===== src/rtl/fifo_uart_tx_pkg.sv =====
// Shared state encodings, defaults and sizing helper for the FIFO-fed 8N1 UART transmitter.
package fifo_uart_tx_pkg;

   typedef enum logic [1:0] {
      StIdle  = 2'd0,
      StStart = 2'd1,
      StData  = 2'd2,
      StStop  = 2'd3
   } tx_state_e;

   localparam int unsigned DefaultDataWidth  = 8;
   localparam int unsigned DefaultClksPerBit = 868;

   // Counter width for values 0..n-1, never narrower than one bit.
   function automatic int unsigned min1_clog2(input int unsigned n);
      return (n > 1) ? $clog2(n) : 1;
   endfunction

endpackage


===== src/rtl/uart_baud_counter.sv =====
// Per-bit cycle counter; out_last marks the final cycle of each UART bit period.
module uart_baud_counter
   import fifo_uart_tx_pkg::*;
#(
   parameter int unsigned CLKS_PER_BIT = DefaultClksPerBit
) (
   input  logic in_clock,
   input  logic in_reset,
   input  logic in_clear,
   output logic out_last
);

   localparam int unsigned     CntW    = min1_clog2(CLKS_PER_BIT);
   localparam logic [CntW-1:0] LastCnt = CntW'(CLKS_PER_BIT - 1);

   logic [CntW-1:0] r_count;

   assign out_last = (r_count == LastCnt);

   always_ff @(posedge in_clock) begin
      if (!in_reset || in_clear || out_last) begin
         r_count <= '0;
      end else begin
         r_count <= r_count + 1'b1;
      end
   end

endmodule


===== src/rtl/fifo_uart_tx.sv =====
// Pops words from a FIFO and serialises them as 8N1 UART frames, back-to-back while data remains.
module fifo_uart_tx
   import fifo_uart_tx_pkg::*;
#(
   parameter int unsigned DATA_WIDTH   = DefaultDataWidth,
   parameter int unsigned CLKS_PER_BIT = DefaultClksPerBit
) (
   input  logic                  in_clock,
   input  logic                  in_reset,
   input  logic                  in_fifo_empty,
   input  logic [DATA_WIDTH-1:0] in_fifo_data,
   output logic                  out_fifo_take,
   output logic                  out_tx,
   output logic                  out_busy
);

   localparam int unsigned     BitW    = min1_clog2(DATA_WIDTH);
   localparam logic [BitW-1:0] LastBit = BitW'(DATA_WIDTH - 1);

   tx_state_e             r_state, w_state_d;
   logic [DATA_WIDTH-1:0] r_shift, w_shift_d;
   logic [BitW-1:0]       r_bit_cnt, w_bit_cnt_d;
   logic                  r_tx, w_tx_d;
   logic                  r_busy;
   logic                  w_baud_last;
   logic                  w_take;

   uart_baud_counter #(
      .CLKS_PER_BIT(CLKS_PER_BIT)
   ) u_baud (
      .in_clock(in_clock),
      .in_reset(in_reset),
      .in_clear(w_take),
      .out_last(w_baud_last)
   );

   // A stop bit's last cycle may pop the next word so frames abut with no idle gap.
   assign w_take = !in_fifo_empty && in_reset &&
                   (r_state == StIdle || (r_state == StStop && w_baud_last));

   assign out_fifo_take = w_take;
   assign out_tx        = r_tx;
   assign out_busy      = r_busy;

   always_comb begin
      w_state_d   = r_state;
      w_shift_d   = r_shift;
      w_bit_cnt_d = r_bit_cnt;
      w_tx_d      = r_tx;
      if (w_take) begin
         w_shift_d = in_fifo_data;
         w_state_d = StStart;
         w_tx_d    = 1'b0;
      end else if (w_baud_last) begin
         unique case (r_state)
            StIdle: begin
               w_tx_d = 1'b1;
            end
            StStart: begin
               w_state_d   = StData;
               w_tx_d      = r_shift[0];
               w_bit_cnt_d = '0;
            end
            StData: begin
               if (r_bit_cnt < LastBit) begin
                  w_shift_d   = r_shift >> 1;
                  w_tx_d      = w_shift_d[0];
                  w_bit_cnt_d = r_bit_cnt + 1'b1;
               end else begin
                  w_state_d = StStop;
                  w_tx_d    = 1'b1;
               end
            end
            StStop: begin
               w_state_d = StIdle;
               w_tx_d    = 1'b1;
            end
            default: begin
               w_state_d = StIdle;
            end
         endcase
      end
   end

   always_ff @(posedge in_clock) begin
      if (!in_reset) begin
         r_state   <= StIdle;
         r_shift   <= '0;
         r_bit_cnt <= '0;
         r_tx      <= 1'b1;
         r_busy    <= 1'b0;
      end else begin
         r_state   <= w_state_d;
         r_shift   <= w_shift_d;
         r_bit_cnt <= w_bit_cnt_d;
         r_tx      <= w_tx_d;
         r_busy    <= (w_state_d != StIdle);
      end
   end

endmodule

===== config.mk =====
export PLATFORM = asap7
export DESIGN_NAME = fifo_uart_tx
export DESIGN_NICKNAME = d
export VERILOG_FILES = /design/src/rtl/fifo_uart_tx_pkg.sv /design/src/rtl/uart_baud_counter.sv /design/src/rtl/fifo_uart_tx.sv
export SDC_FILE = /design/constraint.sdc
export NUM_CORES = 1
export LEC_CHECK = 0
export ABC_CLOCK_PERIOD_IN_PS = 330
export BUFFER_PORTS_ARGS = -buffer_cell BUFx2_ASAP7_75t_R
export CORE_MARGIN = 1
export CORE_UTILIZATION = 40
export CORNER = BC
export CTS_CLUSTER_SIZE = 8
export DETAILED_ROUTE_END_ITERATION = 10
export PLACE_DENSITY = 0.68
export SLEW_MARGIN = 20
export SYNTH_ARGS = -nofsm -noshare
export SYNTH_HDL_FRONTEND = slang
export SYNTH_HIERARCHICAL = 1
export SYNTH_MINIMUM_KEEP_SIZE = 0
export SYNTH_SLANG_ARGS = --single-unit

===== constraint.sdc =====
# times in ps, capacitances in fF
create_clock -name in_clock -period 330 [get_ports in_clock]
set_clock_uncertainty 5 [all_clocks]
set_input_delay 66 -clock in_clock [delete_from_list [all_inputs] [get_ports in_clock]]
set_output_delay 66 -clock in_clock [all_outputs]
set_load 10 [all_outputs]

# Yosys cells after proc, flatten, opt, wreduce, memory -nomap -nowiden

Index checks and enable logic that the tools add are counted.

Flip-flop bits (word level): 25
Input bits: 11
Output and inout bits: 3
Word-level logic and storage cells: 46

Add/subtract/negate cells: 2
Order comparisons: 1
Equality and inequality tests: 5
Multiplexer cells: 14
Bitwise logic cells: 1
Reduce and logical (&&, ||, !) cells: 17

Operators with widths:

| kind                                                | count |
|---|---|
| 2-to-1 mux 8 bit                                    | 4 |
| adder 10 x 1 -> 10 bit, second input constant       | 1 |
| equality test 10 bit, second input constant         | 1 |
| nonzero test 2 bit                                  | 5 |
| 2-to-1 mux 2 bit                                    | 3 |
| case mux 2 bit (3 select lines)                     | 1 |
| case mux 3 bit (2 select lines)                     | 1 |
| equality test 2 bit, second input constant          | 2 |
| AND reduction 4 bit                                 | 1 |
| adder 3 x 1 -> 3 bit, second input constant         | 1 |
| logical AND 1 bit                                   | 3 |
| logical OR 1 bit                                    | 3 |
| less-than comparator 3 bit, second input constant   | 1 |
| 2-to-1 mux 1 bit                                    | 3 |
| 2-to-1 mux 3 bit                                    | 1 |
| case mux 1 bit (3 select lines)                     | 1 |
| AND reduction 3 bit                                 | 1 |
| equality test 2 x 1 -> 1 bit, second input constant | 1 |
| zero test 1 bit                                     | 2 |
| zero test 2 bit                                     | 1 |
| inequality test 2 bit, second input constant        | 1 |
| OR reduction 2 bit                                  | 1 |
| NOT 1 bit                                           | 1 |

# Depth between registers and ports, before layout

Gate-level depths: netlist of the first run.

Depth after elaboration: 6
Gate-level depth with buffers: 9
Gate-level depth less buffers: 7

# Cells and area by module

The synthesis of the first run kept the hierarchy.

By module, submodules not included:

| module            | instances | cells an instance | area each (sq um) | seq. area each (sq um) |
|---|---|---|---|---|
| fifo_uart_tx      | 1         | 87                | 11.533            | 4.374 |
| uart_baud_counter | 1         | 44                | 6.255             | 2.916 |

# Worst setup path before layout of the first run

Ideal clock, no wire load.

Kind: register to register
Start: register u_baud.r_count[0]
End: register u_baud.r_count[9]
Setup time: 11.0 ps
Arrival: 258.0 ps
Required time: 314.0 ps
Path slack: 56.0 ps
Cell stages (with the launch flop): 10
Path buffers: 2
Period minus slack after synthesis: 274.0 ps
Cell sequence: DFFHQNx1 OR4x1 NOR3x1 AND2x2 BUFx6f AND3x4 OA211x2 BUFx12f AOI211x1 OA211x2

Cells in the longest elaborated chain, start to end: 6
Elaborated cells on any way between the ends: 7
Classes of those cells: add/sub (1); eq/ne (1); reduce/logical (5)

Ends and longest elaborated chain:

| what                          | line                    | text |
|---|---|---|
| from (decl)                   | uart_baud_counter.sv:16 | `logic [CntW-1:0] r_count;` |
| from (signal assigned)        | uart_baud_counter.sv:24 | `r_count <= r_count + 1'b1;` |
| equality test 10 bit          | uart_baud_counter.sv:18 | `assign out_last = (r_count == LastCnt);` |
| via w_baud_last               | fifo_uart_tx.sv:25      | `logic w_baud_last;` |
| logical AND 1 bit             | fifo_uart_tx.sv:39      | `(r_state == StIdle \|\| (r_state == StStop && w_baud_last));` |
| logical OR 1 bit              | fifo_uart_tx.sv:39      |  |
| logical AND 1 bit             | fifo_uart_tx.sv:38      | `assign w_take = !in_fifo_empty && in_reset &&` |
| via out_fifo_take             | fifo_uart_tx.sv:12      | `output logic out_fifo_take,` |
| logical OR 1 bit (2 in a row) | uart_baud_counter.sv:21 | `if (!in_reset \|\| in_clear \|\| out_last) begin` |

The timed path passes the listed nets, and every way through them passes these cells.
A chain may end at the register's enable or synchronous reset.

# Final worst setup path of the first run

Start: register u_baud.r_count[0]
End: output port out_fifo_take

Cells in the longest elaborated chain, start to end: 4

Ends and longest elaborated chain:

| what                 | line |
|---|---|
| equality test 10 bit | uart_baud_counter.sv:18 |
| via w_baud_last      | fifo_uart_tx.sv:25 |
| logical AND 1 bit    | fifo_uart_tx.sv:39 |
| logical OR 1 bit     | fifo_uart_tx.sv:39 |
| logical AND 1 bit    | fifo_uart_tx.sv:38 |
| to (decl)            | fifo_uart_tx.sv:12 |

The timed path passes the listed nets, and every way through them passes these cells.

==> results of run 1 <==
[cell usage after synthesis, types with 2 or more instances]
cell type / n / area (sq um)
OR4x1: 2 / 0.204
AND3x1: 7 / 0.612
NOR2x1: 2 / 0.175
AO32x1: 8 / 0.933
AO21x1: 6 / 0.525
OR3x1: 7 / 0.612
AND2x2: 9 / 0.787
OAI21x1: 2 / 0.233
NOR3x1: 2 / 0.321
DFFHQNx1: 25 / 7.29
INVx1: 9 / 0.394
OR2x2: 2 / 0.175
OA21x2: 5 / 0.510
NAND2x1: 24 / 2.10
AOI21x1: 3 / 0.350
BUFx6f: 2 / 0.292
OA211x2: 2 / 0.233
[cell families after synthesis]
group,Yosys count
flops,25
buf+inv,15
xor+xnor,2
compound gates,29
simple gates,60
[sequential cells by signal (all words and copies together), names as in the netlist]
register        count
out_tx              1
r_bit_cnt           3
u_baud/r_count     10
out_busy            1
r_shift             8
r_state             2
[how the worst max path moves through the flow]
stage,slack (ps),to,cells after the start
after floorplan,56,u_baud/r_count[9],9
after global placement,61,out_fifo_take,6
after detailed placement,59,out_fifo_take,6
after CTS,14,out_fifo_take,6
after global routing,7,out_fifo_take,6
final,14,out_fifo_take,6
[power breakdown]
group | switching, uW | internal (uW)
clock network | 33.8 | 16.3
registers | 5.04 | 120
logic | 12.7 | 11.6
total | 51.5 | 148
[metal layers]
metal	wire [um]	vias to the layer above	track usage
M7	0	-	0
M6	0	0	0
M5	8	0	0.0175
M4	8	11	0.0113
M3	130	30	0.0913
M2	118	596	0.102
M1	-	483	-
[per-stage QoR]
step | setup WS (ps) | instances | power, uW
after floorplan | 56.0 | 131 | 149
after detailed placement | 59.5 | 189 | 154
after global routing | 7.41 | 193 | 204
after CTS | 14.2 | 193 | 200
final | 13.7 | 193 | 199
after global placement | 61.2 | 189 | 153
[layout make-up]
class                           instances  area [sq um]  area share
Clock buffer                            4         0.292      0.0147
Multi-Input combinational cell         91          9.30       0.468
Timing Repair Buffer                   14          1.04      0.0521
Sequential cell                        25          7.29       0.367
Tap cell                               48          1.40      0.0704
Inverter                               11         0.554      0.0279
[critical path, stage by stage, from the launching register on]
cell	delay (ps)
DFFHQNx1	55
OR4x1	33
NOR3x1	13
AND2x2	28
AND3x4	24
OA211x2	24
BUFx2	28
==> results.cfg, run 1 <==
[status]
status = complete, no violations

[clock_network]
cts_tree = done
insertion_delay_ps = 37
root_buffer = BUFx2
numCtsBuffers = 3
clk_pin_slew_ps = 30
clock_sinks = 25
cts_max_level = 1
cts_resized = 0
cts_setup_buffers = 0
clk_path_buf_depth = 2
hold_buffers = 0

[min_path]
min_from = in_fifo_data[4]
min_to = r_shift[4]
min_path_cells = 2
hold_class = input pin to flop

[routing]
post-route-drc-count = 0
drt_iter0_markers = 9
ant_nets = 0
vias = 1120
drt_pass1_iterations = 2
routedWlPerCell_um = 1.38
wirelength_um = 266
routed_via_density = 5.80

[critical_path]
worstPathArrival_ps = 245
r2r_start = u_baud/r_count[0]
r2r_slack_ps = 71
setup.worst_path.start = u_baud/r_count[0]
ff2ff_path_depth = 7
r2r_end = u_baud/r_count[9]
worst_setup_path_end_kind = output port
cp-start-kind = flop
worst-setup-path-type = flop to output port
cp_max_fo = 10
critPathRequiredTime_ps = 259

[synth]
ys_dominant_reg_cell = DFFHQNx1
synth_comb_area_leader = simple AND/OR/NAND/NOR gates
syn_nets = 142
avgSynthCellArea_sq_um = 0.136
ys_seq_elements = 25
syn_area_sq_um = 17.8
synth_compound_area_frac = 0.186
async_reset_ff_frac = 0
ys_seq_area_frac = 0.410
synthCells = 131
synthSimpleGateAreaFrac = 0.319
synth-xor-area-share = 0.0180
synthAdderAreaFrac = 0
yosys_warnings = 33
ys_types = 31

[pwr]
power.density_cell_area_mw_per_mm2 = 10000
leakage_uw = 0.0117
ir_drop_uv = 1910

[sta]
tns_ps = 0
hold_viol = 0
hold-worst-slack_ps = 33.9
maxSlewHeadroom = 0.761
rsz0062_at_grt = no
tightest_slew_ps = 76.5
fin_crit_ps = 316
fmax_ghz = 3.16
fin_crit_sh = 0.958
setup_viol = 0
drv_slew = 0

[place]
hpwlAfterDp_um = 205
port_buffers = 13
dpl_cell_area_sq_um = 19.6
place_congestion = 0.479

[floorplan]
die_area_sq_um = 75.1
die_height_um = 8.67
start_util = 0.413
die_x_um = 8.67
rows = 24
coreArea_sq_um = 43.0
pin_count = 14

[run]
cap_violations = 0

[final_layout]
final_cell_mix = 25 x DFFHQNx1, 24 x NAND2x1, 17 x BUFx2
nets = 157
layout_commonest_cell = DFFHQNx1
fin_util = 0.462
diodes = 0
fillers = 210
syn_to_final_growth_pct = 11.7
layout-drive-gt1-share = 0.297
fin_area_sq_um = 19.9

[global_route]
grt_overflow_total = 0
grt_max_degree = 14
track_usage = 0.0458
grt_pass1_vias = 1172
grt_pass1_wl_um = 462
(Power assumes the default switching activity.)
==> run 2: changes to the inputs <==
ABC_AREA = 1   (was default)
PLACE_DENSITY = 0.67   (was 0.68)
==> run 2 against run 1 <==
Compared with the run above: routed wire length up 18%; cell count grew 32%; die area up 25%; first-iteration DRC count down 44%; highest routed layer unchanged.
==> results.cfg, run 2 <==
[status]
status = complete, no violations

[floorplan]
rows = 28
start_util = 0.409
pin_count = 14
coreArea_sq_um = 57.6
die_height_um = 9.67
die_area_sq_um = 93.6
die_x_um = 9.67

[routing]
wirelength_um = 315
routedWlPerCell_um = 1.24
drt_pass1_iterations = 3
ant_nets = 0
post-route-drc-count = 0
routed_via_density = 5.36
drt_iter0_markers = 5
vias = 1366

[synth]
syn_nets = 196
synth_area_leaders = DFFHQNx1 31%, AOI21x1 12%, OAI21x1 8.4%
ys_seq_elements = 25
ys_types = 22
synthCells = 185
synth_top_area_frac = 0.309
ys_seq_area_frac = 0.309
async_reset_ff_frac = 0
yosysTopAreaCell = DFFHQNx1
yosysMostFrequentCell = INVx1
avgSynthCellArea_sq_um = 0.127
yosys_warnings = 33
synthTopCellsByCount = 34 x INVx1, 25 x DFFHQNx1, 24 x AOI21x1, 22 x NOR2x1, 18 x NAND2x1
syn_area_sq_um = 23.6
ys_dominant_reg_cell = DFFHQNx1

[global_route]
grt_pass1_vias = 1281
track_usage = 0.0468
grt_max_degree = 14
grt_overflow_total = 0
grt_pass1_wl_um = 545

[place]
dp_worst_setup_slack_ps = 54.4
hpwlAfterDp_um = 247
port_buffers = 13
place_congestion = 0.517

[final_layout]
diodes = 0
largest_register_ffs = 10
max_flop_register = u_baud/r_count
fin_util = 0.454
final_cell_mix = 34 x INVx1, 25 x DFFHQNx1, 24 x AOI21x1
reg_top3 = u_baud/r_count: 10 flops, r_shift: 8 flops, r_bit_cnt: 3 flops
syn_to_final_growth_pct = 10.9
layout-drive-gt1-share = 0.191
layout_commonest_cell = INVx1
nets = 211

[pwr]
p_clk_frac = 0.242
seqPwrFrac = 0.577
combPwrFrac = 0.181
p_int_uw = 147
swShare = 0.299
ir_drop_uv = 1920
leakage_uw = 0.0143
p_sw_uw = 62.7
power.density_cell_area_mw_per_mm2 = 8010

[clock_network]
cts_tree = done
clock_sinks = 25
root_buffer = BUFx2
clk_path_buf_depth = 2
cts_setup_buffers = 0
insertion_delay_ps = 37
cts_resized = 0
cts_max_level = 1
hold_buffers = 0
clk_pin_slew_ps = 31
numCtsBuffers = 3

[sta]
fin_crit_ps = 319
fin_crit_sh = 0.967
tns_ps = 0
hold_viol = 0
tightest_slew_ps = 89.4
setup_viol = 0
setup_ws_ps = 11.0
rsz0062_at_grt = no
fmax_ghz = 3.13
drv_slew = 0
hold-worst-slack_ps = 32.5
maxSlewHeadroom = 0.721

[run]
cap_violations = 0

[critical_path]
worstPathArrival_ps = 248
cp_max_fo = 8
critPathRequiredTime_ps = 259
cp-start-kind = flop
worst-setup-path-type = flop to output port
worst_setup_path_end_kind = output port

[min_path]
hold_class = flop to flop
## run 2: path summary, 6_finish.rpt
kind,startpoint,endpoint,cells past startpoint,slack [ps]
worst max-delay path,u_baud/r_count[0],out_fifo_take,8,11
worst min-delay path,r_bit_cnt[2],r_bit_cnt[2],1,32
worst min register to register,r_bit_cnt[2],r_bit_cnt[2],1,32
worst max register to register,u_baud/r_count[0],u_baud/r_count[7],10,65
## run 2: area by class of cell
type,count,area (sq um)
inverters,36,1.62
flip-flops and latches,25,7.29
clock buffers,4,0.292
multi-input cells,119,14.2
fillers,305,31.4
well taps,56,1.63
repair buffers,15,1.12
## run 2: power groups by stage
stage               Combinational (uW)  Sequential [uW]  Clock [uW]
global placement                  38.2              125           0
global route                      39.4              121        54.7
detailed placement                38.0              125           0
CTS                               38.2              121        52.1
floorplan                         33.2              125           0
finish                            37.8              121        50.8
## run 2: critical path, cell delays in order (launching register included)
cell and delay [ps]:
DFFHQNx1 52, NOR2x2 22, NAND3x1 21, NOR2x1 20
NOR2x2 16, NOR2x2 22, NAND2x2 16, INVx3 11
BUFx2 27
## run 2: logic make-up (layout without fill, tap and decap cells)
group                  after synthesis  count (layout)  share of synthesized area
buffers and inverters               41              55                     0.0891
AND/OR/NAND/NOR                     68              68                      0.337
flip-flops                          25              25                      0.309
AO/OA/AOI/OAI                       44              44                      0.217
XOR/XNOR                             7               7                     0.0483
## run 2: per-layer routing
layer	track usage	vias up	routed length (um)
M3	0.0910	34	153
M4	0.0180	10	16
M5	0.0141	0	7
M6	0	0	0
M1	-	602	-
M7	0	-	0
M2	0.105	720	137
## run 2: through the flow
step	cell area (sq um)	cells	power, uW
CTS	26.1	255	211
detailed placement	25.8	251	163
floorplan	23.6	185	158
global route	26.1	255	215
finish	26.1	255	209
global placement	25.8	251	163
==> run 3: changes to the inputs <==
==> constraint.sdc (replaced) <==
# times in ps, capacitances in fF
create_clock -name in_clock -period 330 [get_ports in_clock]
set_clock_uncertainty 5 [all_clocks]
set_input_delay 82.5 -clock in_clock [delete_from_list [all_inputs] [get_ports in_clock]]
set_output_delay 82.5 -clock in_clock [all_outputs]
set_load 10 [all_outputs]
==> run 3 against run 2 <==
Compared with the run above: clock power grew 2%; fmax grew 1.1%; first-iteration DRC count increased to 3.6 times the previous value.
==> results.cfg, run 3 (synthesized netlist as in run 2, its figures left out) <==
[final_layout]
largest_register_ffs = 10
diodes = 0
syn_to_final_growth_pct = 12.0
nets = 214
max_flop_register = u_baud/r_count
layout-drive-gt1-share = 0.203
reg_top3 = u_baud/r_count: 10 flops, r_shift: 8 flops, r_bit_cnt: 3 flops
multiInputGateArea_sq_um = 14.2
fillers = 285
final_cells = 258
seq_area_sq_um = 7.29
layout_commonest_cell = INVx1
final_cell_mix = 34 x INVx1, 25 x DFFHQNx1, 24 x AOI21x1

[sta]
drv_slew = 0
rsz0062_at_grt = no
fin_crit_sh = 0.956
setup_viol = 0
setup_ws_ps = 14.5
maxSlewHeadroom = 0.724
fmax_ghz = 3.17
tns_ps = 0
hold-worst-slack_ps = 32.5
fin_crit_ps = 315
hold_viol = 0
tightest_slew_ps = 88.2

[floorplan]
coreArea_sq_um = 57.6
die_height_um = 9.67
die_x_um = 9.67
pin_count = 14
start_util = 0.409
die_area_sq_um = 93.6
rows = 28

[clock_network]
root_buffer = BUFx2
cts_tree = done
cts_setup_buffers = 3
cts_max_level = 1
clock_sinks = 25
numCtsBuffers = 3
hold_buffers = 0
clk_pin_slew_ps = 32
clk_path_buf_depth = 2
insertion_delay_ps = 37
cts_resized = 0

[routing]
routedWlPerCell_um = 1.23
wl_m3_um = 151
ant_nets = 0
top_layer = M5
routed_via_density = 5.44
post-route-drc-count = 0
drt_pass1_iterations = 3
wl_m4_um = 22
vias = 1403
m2_length_um = 134
wirelength_um = 317
drt_iter0_markers = 18

[run]
cap_violations = 0

[place]
hpwlAfterDp_um = 248
port_buffers = 13
dp_worst_setup_slack_ps = 37.2
place_congestion = 0.517
dp.cells = 251

[critical_path]
worst-setup-path-type = flop to output port
max_stage_delay_ps = 48
worst_setup_path_end_kind = output port
r2r_slack_ps = 87
setup.worst_path.start = u_baud/r_count[0]
cp_common_cell = NOR2x2
cp-start-kind = flop
cp_max_fo = 5
path_cells = NOR2x2 > NAND3x1 > NOR2x1 > NOR2x2 > NOR2x2 > NAND2x2 > INVx3 > BUFx2
r2r_end = r_shift[6]
ff2ff_path_depth = 9
r2r_start = u_baud/r_count[0]
worstPathArrival_ps = 228
crit_path_end = out_fifo_take
critPathRequiredTime_ps = 243
slowest_stage = DFFHQNx1

[global_route]
grt_overflow_total = 0
grt_pass1_wl_um = 579
grt_max_degree = 14
track_usage = 0.0488
grt_pass1_vias = 1404

[min_path]
min_path_cells = 1
hold_class = flop to flop

[pwr]
p_sw_uw = 63.9
ir_drop_uv = 1770
p_int_uw = 148
seqPwrFrac = 0.569
totalPowerFinal_uw = 212
swShare = 0.301
leakage_uw = 0.0146
p_clk_frac = 0.243
combPwrFrac = 0.188
power.density_cell_area_mw_per_mm2 = 8030

[status]
status = complete, no violations
[run 3: worst min-delay path by stage]
stage,startpoint,end,slack [ps]
floorplan,r_bit_cnt[2],r_bit_cnt[2],30
global placement,r_bit_cnt[2],r_bit_cnt[2],31
detailed placement,r_bit_cnt[2],r_bit_cnt[2],31
CTS,r_bit_cnt[2],r_bit_cnt[2],33
global route,r_bit_cnt[2],r_bit_cnt[2],35
finish,r_bit_cnt[2],r_bit_cnt[2],33
[run 3: worst max-delay path, delay by kind of cell, from the launching register on]
kind / cells / cell delay (ps)
buffers and inverters: 2 / 38
AND/OR/NAND/NOR: 6 / 101
flip-flops: 1 / 48
[run 3: area by class of cell]
cell class | instances | area share
clock buffers | 4 | 0.0110
inverters | 36 | 0.0613
multi-input cells | 119 | 0.537
flip-flops and latches | 25 | 0.276
well taps | 56 | 0.0619
repair buffers | 18 | 0.0525
[run 3: metal layers]
| metal | GRT usage | vias up |
|---|---|---|
| M7 | 0 | - |
| M6 | 0 | 0 |
| M5 | 0.0132 | 0 |
| M4 | 0.0198 | 10 |
| M3 | 0.0962 | 40 |
| M2 | 0.108 | 745 |
| M1 | - | 608 |
[run 3: per-stage QoR]
stage / instance area (sq um) / util
after floorplan: 23.6 / -
after global placement: 25.8 / 0.449
after detailed placement: 25.8 / 0.449
after CTS: 26.4 / 0.458
after global routing: 26.4 / 0.458
final: 26.4 / 0.458
[run 3: power by group through the flow]
stage               clock [uW]  sequential (uW)  combinational (uW)
finish                    51.6              121                39.8
global route              56.4              121                41.7
CTS                       53.4              121                40.2
detailed placement           0              125                38.1
global placement             0              125                38.2
floorplan                    0              125                33.2
